--- src/rtl/fft_seq_ctrl.sv ---
// fft_seq_ctrl: in-place radix-2 FFT/IFFT frame sequencer time-sharing one external butterfly.
// Optional macro FFT_SAT_EN: clip write-back to [-128,127] and report clips on sat_flag.
module fft_seq_ctrl #(
  parameter int LOG2N = 3
) (
  input  logic                   clk,
  input  logic                   rst,
  input  logic                   mode,
  input  logic                   in_valid,
  output logic                   in_ready,
  input  logic signed [7:0]      in_data,
  output logic                   out_valid,
  input  logic                   out_ready,
  output logic signed [7:0]      out_data,
  input  logic                   tw_we,
  input  logic [LOG2N-2:0]       tw_addr,
  input  logic signed [7:0]      tw_data,
  output logic signed [7:0]      bf_a,
  output logic signed [7:0]      bf_b,
  output logic signed [7:0]      bf_w,
  output logic                   bf_s,
  input  logic signed [15:0]     bf_out_a,
  input  logic signed [15:0]     bf_out_b,
  output logic                   busy,
  output logic                   sat_flag
);
  localparam int N  = 1 << LOG2N;
  localparam int H  = N / 2;
  localparam int SW = $clog2(LOG2N);
  localparam logic [LOG2N-1:0] LAST_K = '1;
  localparam logic [LOG2N-2:0] LAST_J = '1;
  localparam logic [SW-1:0]    LAST_S = SW'(LOG2N - 1);
  localparam logic [LOG2N-1:0] ONE    = LOG2N'(1);

  typedef enum logic [1:0] {S_LOAD, S_CALC, S_DRAIN} state_t;

  state_t            state_q, state_d;
  logic [LOG2N-1:0]  cnt_q, cnt_d;
  logic [SW-1:0]     stage_q, stage_d;
  logic [LOG2N-2:0]  bfly_q, bfly_d;
  logic              mode_q, mode_d;
  logic signed [7:0] mem_q [N];
  logic signed [7:0] mem_d [N];
  logic signed [7:0] tw_q [H];
  logic signed [7:0] tw_d [H];

  logic [SW-1:0]     sh, osh;
  logic [LOG2N-1:0]  jx, half, p, top, bot, idx_full;
  logic [LOG2N-2:0]  idx;
  logic signed [7:0] na, nb;
  logic              unused_ok;

  function automatic logic [LOG2N-1:0] bitrev(input logic [LOG2N-1:0] k);
    logic [LOG2N-1:0] r;
    for (int unsigned i = 0; i < LOG2N; i++) r[i] = k[LOG2N-1-i];
    return r;
  endfunction

  // Span shift (sh) and twiddle shift (osh) swap roles between DIT and DIF.
  always_comb begin
    sh       = mode_q ? LAST_S - stage_q : stage_q;
    osh      = mode_q ? stage_q : LAST_S - stage_q;
    jx       = {1'b0, bfly_q};
    half     = ONE << sh;
    p        = jx & (half - ONE);
    top      = (((jx >> sh) << sh) << 1) | p;
    bot      = top | half;
    idx_full = p << osh;
    idx      = idx_full[LOG2N-2:0];
  end

`ifdef FFT_SAT_EN
  logic sat_q, sat_d;
  logic clip_any;

  function automatic logic signed [7:0] sat8(input logic signed [15:0] v);
    if (v > 16'sd127)       return 8'sd127;
    else if (v < -16'sd128) return 8'sh80;
    else                    return v[7:0];
  endfunction

  assign na        = sat8(bf_out_a);
  assign nb        = sat8(bf_out_b);
  assign clip_any  = (bf_out_a > 16'sd127) || (bf_out_a < -16'sd128) ||
                     (bf_out_b > 16'sd127) || (bf_out_b < -16'sd128);
  assign sat_flag  = sat_q;
  assign unused_ok = idx_full[LOG2N-1];
`else
  assign na        = bf_out_a[7:0];
  assign nb        = bf_out_b[7:0];
  assign sat_flag  = 1'b0;
  assign unused_ok = ^{bf_out_a[15:8], bf_out_b[15:8], idx_full[LOG2N-1]};
`endif

  assign bf_s = mode_q;

  always_comb begin
    state_d   = state_q;
    cnt_d     = cnt_q;
    stage_d   = stage_q;
    bfly_d    = bfly_q;
    mode_d    = mode_q;
    mem_d     = mem_q;
    tw_d      = tw_q;
`ifdef FFT_SAT_EN
    sat_d     = sat_q;
`endif
    in_ready  = 1'b0;
    out_valid = 1'b0;
    out_data  = '0;
    busy      = 1'b0;
    bf_a      = '0;
    bf_b      = '0;
    bf_w      = '0;

    if (tw_we && state_q != S_CALC) tw_d[tw_addr] = tw_data;

    unique case (state_q)
      S_LOAD: begin
        in_ready = 1'b1;
        if (in_valid) begin
          if (cnt_q == '0) begin
            mode_d = mode;
`ifdef FFT_SAT_EN
            sat_d  = 1'b0;
`endif
          end
          mem_d[mode_d ? cnt_q : bitrev(cnt_q)] = in_data;
          cnt_d = cnt_q + ONE;
          if (cnt_q == LAST_K) state_d = S_CALC;
        end
      end
      S_CALC: begin
        busy       = 1'b1;
        bf_a       = mem_q[top];
        bf_b       = mem_q[bot];
        bf_w       = tw_q[idx];
        mem_d[top] = na;
        mem_d[bot] = nb;
`ifdef FFT_SAT_EN
        if (clip_any) sat_d = 1'b1;
`endif
        bfly_d = bfly_q + 1'b1;
        if (bfly_q == LAST_J) begin
          if (stage_q == LAST_S) begin
            stage_d = '0;
            state_d = S_DRAIN;
          end else begin
            stage_d = stage_q + 1'b1;
          end
        end
      end
      S_DRAIN: begin
        out_valid = 1'b1;
        out_data  = mem_q[mode_q ? bitrev(cnt_q) : cnt_q];
        if (out_ready) begin
          cnt_d = cnt_q + ONE;
          if (cnt_q == LAST_K) state_d = S_LOAD;
        end
      end
      default: state_d = S_LOAD;
    endcase
  end

  always_ff @(posedge clk) begin
    if (rst) begin
      state_q <= S_LOAD;
      cnt_q   <= '0;
      stage_q <= '0;
      bfly_q  <= '0;
      mode_q  <= 1'b0;
      for (int unsigned i = 0; i < N; i++) mem_q[i] <= '0;
      for (int unsigned i = 0; i < H; i++) tw_q[i] <= 8'sd1;
`ifdef FFT_SAT_EN
      sat_q   <= 1'b0;
`endif
    end else begin
      state_q <= state_d;
      cnt_q   <= cnt_d;
      stage_q <= stage_d;
      bfly_q  <= bfly_d;
      mode_q  <= mode_d;
      mem_q   <= mem_d;
      tw_q    <= tw_d;
`ifdef FFT_SAT_EN
      sat_q   <= sat_d;
`endif
    end
  end

endmodule
--- config.mk ---
export PLATFORM = ihp-sg13g2
export DESIGN_NAME = fft_seq_ctrl
export DESIGN_NICKNAME = d
export VERILOG_FILES = /design/src/rtl/fft_seq_ctrl.sv
export SDC_FILE = /design/constraint.sdc
export NUM_CORES = 1
export LEC_CHECK = 0
export ABC_CLOCK_PERIOD_IN_PS = 1390
export BUFFER_PORTS_ARGS = -buffer_cell sg13g2_buf_2
export CORE_ASPECT_RATIO = 1.2
export CORE_MARGIN = 17
export CORE_UTILIZATION = 49
export DETAILED_ROUTE_END_ITERATION = 10
export PLACE_DENSITY = 0.72
export SLEW_MARGIN = 20
export SYNTH_ARGS = -nofsm -noshare
export SYNTH_HDL_FRONTEND = slang
export SYNTH_SLANG_ARGS = --single-unit
--- constraint.sdc ---
create_clock -name clk -period 1.39 [get_ports clk]
set_clock_uncertainty 0.05 [all_clocks]
set_input_delay 0 -clock clk [delete_from_list [all_inputs] [get_ports clk]]
set_output_delay 0 -clock clk [all_outputs]
set_load 0.02 [all_outputs]
# --- Word level (Yosys, flattened, before mapping) ---
# Cells that the tools add are included.
totals:
  ff_bits: 106
  in_bits: 56
  out_inout_bits: 37
  elab_cells: 122
op_classes:
  add_sub_neg: 5
  n_lt_le_gt_ge: 10
  n_eq_ne: 12
  n_shift: 4
  mux: 51
  bitwise_logic: 9
  n_reduce_logical: 14
op_table:
  columns: ["cell", "n"]
  rows:
  - ["bitwise mux 64 bit", 3]
  - ["2-to-1 mux 8 bit", 16]
  - ["case mux 64 bit (2 select lines)", 1]
  - ["binary-select mux 8 bit (select 3 bit)", 3]
  - ["demux 8 bit (select 3 bit)", 3]
  - ["2-to-1 mux 64 bit", 1]
  - ["bitwise mux 32 bit", 1]
  - ["2-to-1 mux 2 bit", 9]
  - ["binary-select mux 8 bit (select 2 bit)", 1]
  - ["demux 8 bit (select 2 bit)", 1]
  - [">= comparator 4 bit (second input constant)", 4]
  - ["inverter 3 -> 4 bit", 4]
  - ["less-than comparator 4 x 1 -> 1 bit (second input constant)", 3]
  - ["2-to-1 mux 3 bit", 4]
  - ["inequality test 2 bit (second input constant)", 6]
  - ["equality test 2 bit (second input constant)", 3]
  - [">= comparator 3 bit (second input constant)", 2]
  - ["2-to-1 mux 1 bit", 6]
  - ["inverter 2 -> 3 bit", 2]
  - ["OR 3 bit", 2]
  - ["case mux 2 bit (3 select lines)", 1]
  - ["case mux 3 bit (2 select lines)", 1]
  - ["AND reduction 2 bit", 3]
  - ["AND reduction 6 bit", 1]
  - ["other kinds (17)", 24]

# --- Depth between registers and ports, before layout ---
# Gate-level depths: netlist of run 1.
depth:
  depth_word: 14
  depth_mapped: 11
  ltp_nobuf: 7

# --- Least setup slack after synthesis of run 1 ---
# No wires, ideal clock.
synth_path:
  path_kind: "reg-to-reg"
  start: "register mode_q, in the netlist bf_s"
  end: "register mem_q[27] (netlist name)"
  setup_time_ns: 0.138
  t_arrival_ns: 1.299
  required_ns: 1.202
  slack_ns: -0.097
  stages_incl_launch_ff: 12
  n_path_buf: 5
  cell_sequence: "dfrbpq_1 buf_16 and2_2 mux2_1 buf_4 and2_1 buf_8 a221oi_1 buf_4 buf_16 a21oi_2 a221oi_1"
synth_between:
  elab_chain_len: 13
synth_lines:
  columns: ["item", "line_no", "source"]
  rows:
  - ["from (decl)", "41", "logic mode_q, mode_d;"]
  - ["from (signal assigned)", "182", "mode_q <= mode_d;"]
  - ["2-to-1 mux 2 bit", "61", "sh = mode_q ? LAST_S - stage_q : stage_q;"]
  - ["left shift 1 x 2 -> 3 bit", "64", "half = ONE << sh;"]
  - ["subtractor 3 x 1 -> 3 bit", "65", "p = jx & (half - ONE);"]
  - ["AND 2 x 3 -> 3 bit", "65", null]
  - ["OR 3 bit", "66", "top = (((jx >> sh) << sh) << 1) | p;"]
  - ["inverter 3 -> 4 bit (not written as such) or OR 3 bit (tied branches)", "138, 67", null]
  - [">= comparator 4 bit (not written as such), or another cell as far along", "138", "mem_d[top] = na;"]
  - ["logical AND 1 bit (not written as such), or another cell as far along", "138", null]
  - ["2-to-1 mux 8 bit (not written as such) or logical AND 1 bit (tied branches)", "138, 139", null]
  - ["demux 8 bit (select 3 bit) or 2-to-1 mux 8 bit (tied branches)", "138, 139", null]
  - ["bitwise mux 64 bit or demux 8 bit (select 3 bit) (tied branches)", "138, 139", null]
  - ["bitwise mux 64 bit", "139", "mem_d[bot] = nb;"]
  - ["case mux 64 bit (2 select lines) (*)", "118", "unique case (state_q)"]
  - ["to (signal assigned)", "183", "mem_q <= mem_d;"]
  - ["to (decl)", "42", "logic signed [7:0] mem_q [N];"]
# Mark *: on every way between the ends. The rest lies on a longest branch, timed or not. The select of a mux whose other input is x is not followed.
# A chain may end at the register's enable or synchronous reset.

# --- Final worst setup path of run 1 ---
layout_path:
  start: "register mode_q, in the netlist bf_s"
  end: "output out_data[5]"
layout_between:
  elab_chain_len: 6
layout_lines:
  columns: ["item", "line_no", "source"]
  rows:
  - ["2-to-1 mux 3 bit", "155", "out_data = mem_q[mode_q ? bitrev(cnt_q) : cnt_q];"]
  - ["inverter 3 -> 4 bit", "155", null]
  - ["binary-select mux 8 bit (select 3 bit)", "155", null]
  - ["2-to-1 mux 8 bit (2 in series)", "155", null]
  - ["2-to-1 mux 8 bit", "118", null]
  - ["to (decl)", "14", "output logic signed [7:0] out_data,"]
# No other way between the ends. The select of a mux whose other input is x is not followed.

==> results of run 1 <==
-- kinds of logic after synthesis --
family | count (synthesis) | share of synthesized area [%]
other | 2 | 0.0975
and+or+nand+nor | 438 | 25.0
buffers and inverters | 163 | 9.98
xor gates and xnor gates | 9 | 0.877
DFF | 106 | 34.9
muxes | 44 | 6.43
AOI/OAI and AO/OA | 319 | 22.7
-- placed cells by master, fill, tap and decap left out, drive strengths merged, types with 8 or more instances in the layout --
master	synthesis	final
tiehi	1	106
dlygate4sd3	0	37
inv	37	43
and2	50	50
a22oi	88	88
nand2b	15	15
mux2	36	36
a21oi	111	111
buf	126	367
nor2b	22	22
o21ai	58	58
and3	21	21
nand3	36	36
nand2	187	187
dfrbpq	106	106
a21o	13	13
a221oi	49	49
mux4	8	8
nor3	28	28
nor2	59	59
-- metal layers --
layer / GRT usage [%] / vias up
Metal1: - / 4562
Metal2: 33.7 / 4587
Metal3: 18.6 / 830
Metal4: 3.65 / 50
Metal5: 0 / -
-- stage by stage --
stage	TNS (ps)	worst slack [ps]	hold WS [ps]	cells	power (mW)
final	-8380	-249	36.6	1470	8.12
after global routing	-14110	-336	35.5	1470	8.35
after CTS	-6710	-249	2.05	1458	8.05
after detailed placement	-361	-54.9	147	1339	5.11
after global placement	-206	-28.3	144	1339	5.10
after floorplan	-87.0	-41.3	55.8	1186	4.84
-- power by group --
part / internal, mW / total [mW] / switching, mW
Combinational: 0.478 / 1.02 / 0.546
Clock: 1.81 / 2.79 / 0.974
Sequential: 4.24 / 4.31 / 0.0706
Total: 6.53 / 8.12 / 1.59
-- state kept, by name, indices dropped and copies added (netlist names) --
name     flops
state_q      2
bf_s         1
cnt_q        3
tw_q        32
mem_q       64
bfly_q       2
stage_q      2
-- layout make-up --
type,count,area [µm²]
Multi-Input combinational cell,810,8540
Sequential cell,106,5210
Fill cell,1406,9370
Clock inverter,6,32.7
Tie cell,107,777
Clock buffer,26,815
Timing Repair Buffer,378,4990
Inverter,37,209
-- worst max-delay path: cells and delay by family, from the launching register on --
kind	cells	cell delay, ps
compound gates	1	250
buf+inv	4	440
flops	1	190
mux	2	360
simple gates	1	50
-- repair_timing --
action | in CTS | in global routing
setup endpoints to repair | 54 | 103
endpoints found under the hold margin | 60 | 0
resized for setup | 109 | 113
setup buffers | 57 | 23
pin swaps | 64 | 71
hold buffers | 37 | 0
-- worst min path at each step --
stage,from,endpoint,slack (ps)
final,bf_out_b[2],mem_q[34],40
after global routing,bf_out_b[2],mem_q[26],40
after CTS,bf_out_b[2],mem_q[26],2
after detailed placement,tw_data[3],tw_q[19],150
after global placement,tw_data[3],tw_q[27],140
after floorplan,tw_data[2],tw_q[10],60
==> run summary, run 1 <==
DRT antenna net count -> 0
Worst Hold Depth -> 4
CP most frequent cell -> buf_8
Pins over their fanout limit -> 1
Placer Congestion -> 0.596
Ys flop type -> dfrbpq_1
Metal4 WL -> 7.15 mm
CP max stage delay -> 250 ps
Max-cap violation count -> 0
Final HPWL DP -> 33.7 mm
Layout area overhead -> 38.1%
Tap cells -> 0
Slowest-stage cell, CP -> a221oi_1
Reg2Reg Setup Slack -> -170 ps
Final setup fails -> 77
Avg Inst Size Synth -> 13.8 µm²
Kind of critical path -> reg2out
Diode count -> 0
PD cells -> 395 nW/µm²
Post-synth top area share -> 34.9%
Reg-to-reg startpoint -> stage_q[1]
Worst Setup Start Kind -> flop
Outcome -> complete, but fails checks
CTS tree -> done
Synth area leader -> dfrbpq_1
Largest net degree at the start of global routing -> 17
Routed length on Metal2 -> 21.1 mm
Max Fanout on Critical Path -> 6
Max Used Layer -> Metal5
Vias per std cell -> 6.82
Clock Latency Late Sink -> 300 ps
Final Cell Area -> 20600 µm²
Relative slew slack -> 89.5%
Worst Max-Slew Pin Slew -> 263 ps
Initial antenna violation count -> 0
Max rail drop VDD -> 0.0130 V
Boundary Pins -> 93
Die H -> 225 µm
Core area -> 29900 µm²
Arr. time, crit path -> 1590 ps
Metal3 routed WL -> 17.0 mm
Critical Path Start -> bf_s
Post-synth top cells -> 187 x nand2_1, 108 x a21oi_1, 106 x dfrbpq_1
R2r endpoint -> mem_q[37]
Most frequent cell after synthesis -> nand2_1
First-pass GRT wire length -> 66.6 mm
Post-synthesis instance total -> 1081
Failing checks -> fanout limit, setup timing
Die X -> 193 µm
Initial DRT Pass Iterations -> 5
Endpoints failing hold -> 0
Clock Tree Buf Depth -> 2
Vias in the first global route -> 9303
Register bit total from synthesis -> 106
Nets -> 1513
Worst Hold Class -> in2reg
Crit path to -> out_data[5]
CTS Sinks -> 106
GRT overflow -> 0
DR WL/cell -> 31.0 µm
Warning count from the yosys run -> 1
Clock Root Buffer -> buf_8
RSZ-0062 raised after global routing -> true
CP endpoint kind -> output port
Critical path cell sequence -> buf_8 -> buf_8 -> mux2_2 -> buf_8 -> mux2_1 -> nand2_2 -> a221oi_1 -> buf_2
Cell Area, Synth -> 14900 µm²
Synth top area cells -> dfrbpq_1 35%, nand2_1 9.1%, a21oi_1 6.6%
Via count -> 10029
Final slew viol count -> 0
Die area -> 43500 µm²
Placed cell area -> 17200 µm²
Share of cells above drive strength 1 -> 23.3%
Port-buffer cells -> 75
Number of CTS-inserted buffers -> 17
Reg2Reg Depth -> 10
Lkg Pwr -> 763 nW
Fin worst setup slack -> -249 ps
Initial Utilization -> 49.7%
Final critical-path required period -> 1640 ps
Total Wirelength -> 45.5 mm
DR DRC count -> 0
Highest Clock Rate -> 610 MHz
Htree depth -> 4
Req. time, crit path -> 1340 ps
DRT iter0 DRCs -> 1051
Clock slew at reported path FFs -> 30 ps
Fin util -> 68.7%
Gr usage total -> 13.5%
Synth cell types -> 39
Site row count -> 50
Sequential share of the synthesized area -> 34.9%
Final period utilization -> 118%
No activity file was read; power rests on OpenSTA's default activity.
==> inputs of run 2 (changes only) <==
--- a/config.mk
+++ b/config.mk
@@ -5,13 +5,14 @@
 export SDC_FILE = /design/constraint.sdc
 export NUM_CORES = 1
 export LEC_CHECK = 0
+export ABC_AREA = 1
 export ABC_CLOCK_PERIOD_IN_PS = 1390
 export BUFFER_PORTS_ARGS = -buffer_cell sg13g2_buf_2
 export CORE_ASPECT_RATIO = 1.2
 export CORE_MARGIN = 17
 export CORE_UTILIZATION = 49
 export DETAILED_ROUTE_END_ITERATION = 10
-export PLACE_DENSITY = 0.72
+export PLACE_DENSITY = 0.71
 export SLEW_MARGIN = 20
 export SYNTH_ARGS = -nofsm -noshare
 export SYNTH_HDL_FRONTEND = slang
==> run 2 against run 1 <==
Cell count is 14% higher. Critical path depth is 5 higher. The run still ends with fanout limit, setup timing unresolved. First-iteration DRC count is 4.7% lower. Core utilization hardly changed. Register-to-register slack worse by 40 ps. Cell area is 0.37% higher. Highest routed layer unchanged. Global-route usage is 0.051 points lower. Sequential power is 0.9% higher. Die area is 0.17% higher.
==> run summary, run 2 <==
Outcome -> complete, but fails checks
Failing checks -> fanout limit, setup timing
CTS tree -> done
Die H -> 225 µm
Synth top area cells -> dfrbpq_1 35%, nand2_1 13%, nor2_1 7.5%
Int Pwr -> 6.55 mW
Endpoints failing hold -> 0
Clock share of power -> 34.1%
Synth cell types -> 28
Final critical-path required period -> 1720 ps
Tap cells -> 0
Max Fanout on Critical Path -> 8
Die area -> 43500 µm²
Final slew viol count -> 0
Final setup fails -> 88
Arr. time, crit path -> 1670 ps
Final period utilization -> 124%
Share of cells above drive strength 1 -> 24.0%
Slowest-stage cell, CP -> dfrbpq_2
Relative slew slack -> 90.9%
Total Wirelength -> 45.3 mm
Critical path cell sequence -> xnor2_1 -> nand2_2 -> buf_1 -> nand3_1 -> nand2_2 -> buf_2 -> buf_8 -> buf_2 -> nand4_1 -> nand2_2 -> nor2_2 -> a21oi_1 -> buf_2
Die X -> 193 µm
Max-cap violation count -> 0
Post-synthesis instance total -> 1247
DR DRC count -> 0
CP endpoint kind -> output port
PD cells -> 396 nW/µm²
Commonest non-fill, non-tap cell in the layout -> nand2_1
Simple-Gate Fraction of Synth Area -> 36.1%
Most frequent cells in the layout -> 234 x nand2_1, 161 x buf_1, 128 x buf_2, 123 x nor2_1, 106 x tiehi
Placer Congestion -> 0.549
CTS Sinks -> 106
Pins over their fanout limit -> 1
Warning count from the yosys run -> 1
Max rail drop VDD -> 0.0143 V
Most flop-heavy register -> mem_q
Clock Tree Buf Depth -> 2
Avg Inst Size Synth -> 12.0 µm²
Most frequent cell after synthesis -> nand2_1
Number of CTS-inserted buffers -> 17
Largest family of logic cells by synthesized area -> simple AND/OR/NAND/NOR gates
Reg-to-reg startpoint -> stage_q[0]
Largest regs -> mem_q (64), tw_q (32), cnt_q (3)
Kind of critical path -> reg2out
Complex-gate fraction of the synthesized area -> 18.6%
Critical Path Start -> stage_q[1]
Sw Share -> 19.8%
Pre-CTS WS -> -128 ps
Via count -> 10204
Diode count -> 0
Initial antenna violation count -> 0
CP max stage delay -> 220 ps
Core area -> 30000 µm²
Vias in the first global route -> 9699
Htree depth -> 4
Vias per std cell -> 6.07
Worst Hold Launch -> tw_we
Largest net degree at the start of global routing -> 17
Mux share of post-synthesis cell area -> 0.851%
Clock Latency Late Sink -> 310 ps
Cell Area, Synth -> 14900 µm²
DRT iter0 DRCs -> 1002
Number of flip-flops in the largest register -> 64
RSZ-0062 raised after global routing -> true
Fin worst setup slack -> -329 ps
Xor and xnor fraction of the mapped netlist area -> 0.195%
Sequential share of the synthesized area -> 34.8%
Post-synth top cells -> 268 x nand2_1, 155 x nor2_1, 113 x a21oi_1
GRT overflow -> 0
Ys flop type -> dfrbpq_1
Lkg Pwr -> 728 nW
Worst Setup Start Kind -> flop
Worst Max-Slew Pin Slew -> 228 ps
DR WL/cell -> 26.9 µm
Total Power -> 8.16 mW
Psw -> 1.62 mW
Worst Hold Class -> in2reg
Initial DRT Pass Iterations -> 5
Boundary Pins -> 93
Highest Clock Rate -> 582 MHz
Nets -> 1724
Clock slew at reported path FFs -> 30 ps
Gr usage total -> 13.5%
Layout area overhead -> 38.3%
First-pass GRT wire length -> 66.1 mm
Synth area leader -> dfrbpq_1
Initial Utilization -> 49.7%
Reg power frac -> 53.3%
Site row count -> 50
Req. time, crit path -> 1340 ps
Final HPWL DP -> 35.3 mm
Register bit total from synthesis -> 106
Comb power frac -> 12.5%
Port-buffer cells -> 75
Clock Root Buffer -> buf_8
Reg2Reg Setup Slack -> -210 ps
Post-synth top area share -> 34.8%
DRT antenna net count -> 0
==> run 2: cell count changes after synthesis, sizes merged, moves of 34 or more <==
cell   before  now
nand2     187  294
o21ai      58   92
and2       50    0
nor2       59  176
inv        37  102
nor2b      22   56
a22oi      88   53
buf       126   83
==> run 2: worst paths after layout <==
kind         endpoint  depth (start not counted)
max           bf_b[1]                         13
min           tw_q[4]                          5
max reg2reg  mem_q[9]                         15
min reg2reg   tw_q[0]                          2
==> run 2: cells by family (layout without fill, tap and decap cells) <==
logic type	after synthesis	after routing
simple gates	664	664
compound gates	281	281
buf+inv	185	514
flops	106	106
mux	7	7
other cells	2	107
xor+xnor	2	2
==> run 2: per-layer routing <==
metal / vias up / track usage (%) / share of wire, % / wire length (µm)
Metal5: - / 0 / 0.10 / 47
Metal1: 4943 / - / - / -
Metal4: 13 / 3.98 / 16 / 7070
Metal3: 692 / 19.5 / 40 / 18000
Metal2: 4556 / 32.0 / 45 / 20200
==> run 2: stage by stage <==
step                      util (%)  setup TNS [ps]  instance area [µm²]  std cells  hold slack [ps]
after floorplan                  -               0                15700       1352             49.5
after global placement        59.1            -808                17800       1577              118
after detailed placement      59.1           -4510                17800       1577              125
after CTS                     66.4          -11710                19900       1665             5.81
after global routing          68.7          -21460                20600       1681             32.6
final                         68.7          -14100                20600       1681             23.7
==> run 2: critical path: cells and delay by family (launching register included) <==
| family | cells | cell delay, ps |
|---|---|---|
| AND/OR/NAND/NOR | 6 | 450 |
| flip-flops | 1 | 220 |
| AO/OA/AOI/OAI | 1 | 80 |
| XOR/XNOR | 1 | 120 |
| buffers and inverters | 5 | 490 |
==> run 2: timing repair <==
action                     in CTS  in global routing
pin swaps                      49                 37
setup buffers                  42                 21
hold buffers                   15                  0
hold endpoints to repair       40                  0
setup endpoints to repair      87                 98
resized for setup             134                109
==> run 2: cell type report <==
type / count / area (µm²)
Fill cell: 1557 / 9390
Multi-Input combinational cell: 954 / 8740
Sequential cell: 106 / 5200
Timing Repair Buffer: 380 / 4470
Clock buffer: 26 / 815
Tie cell: 107 / 777
Inverter: 102 / 602
Clock inverter: 6 / 32.7
==> run 2: power groups by stage <==
stage / Clock [mW] / Sequential, mW / Combinational [mW]
2_1_floorplan: 0 / 4.35 / 0.492
3_3_place_gp: 0 / 4.39 / 0.770
3_5_place_dp: 0 / 4.39 / 0.782
4_1_cts: 2.84 / 4.35 / 0.936
5_1_grt: 2.94 / 4.36 / 1.10
6_report: 2.79 / 4.35 / 1.02
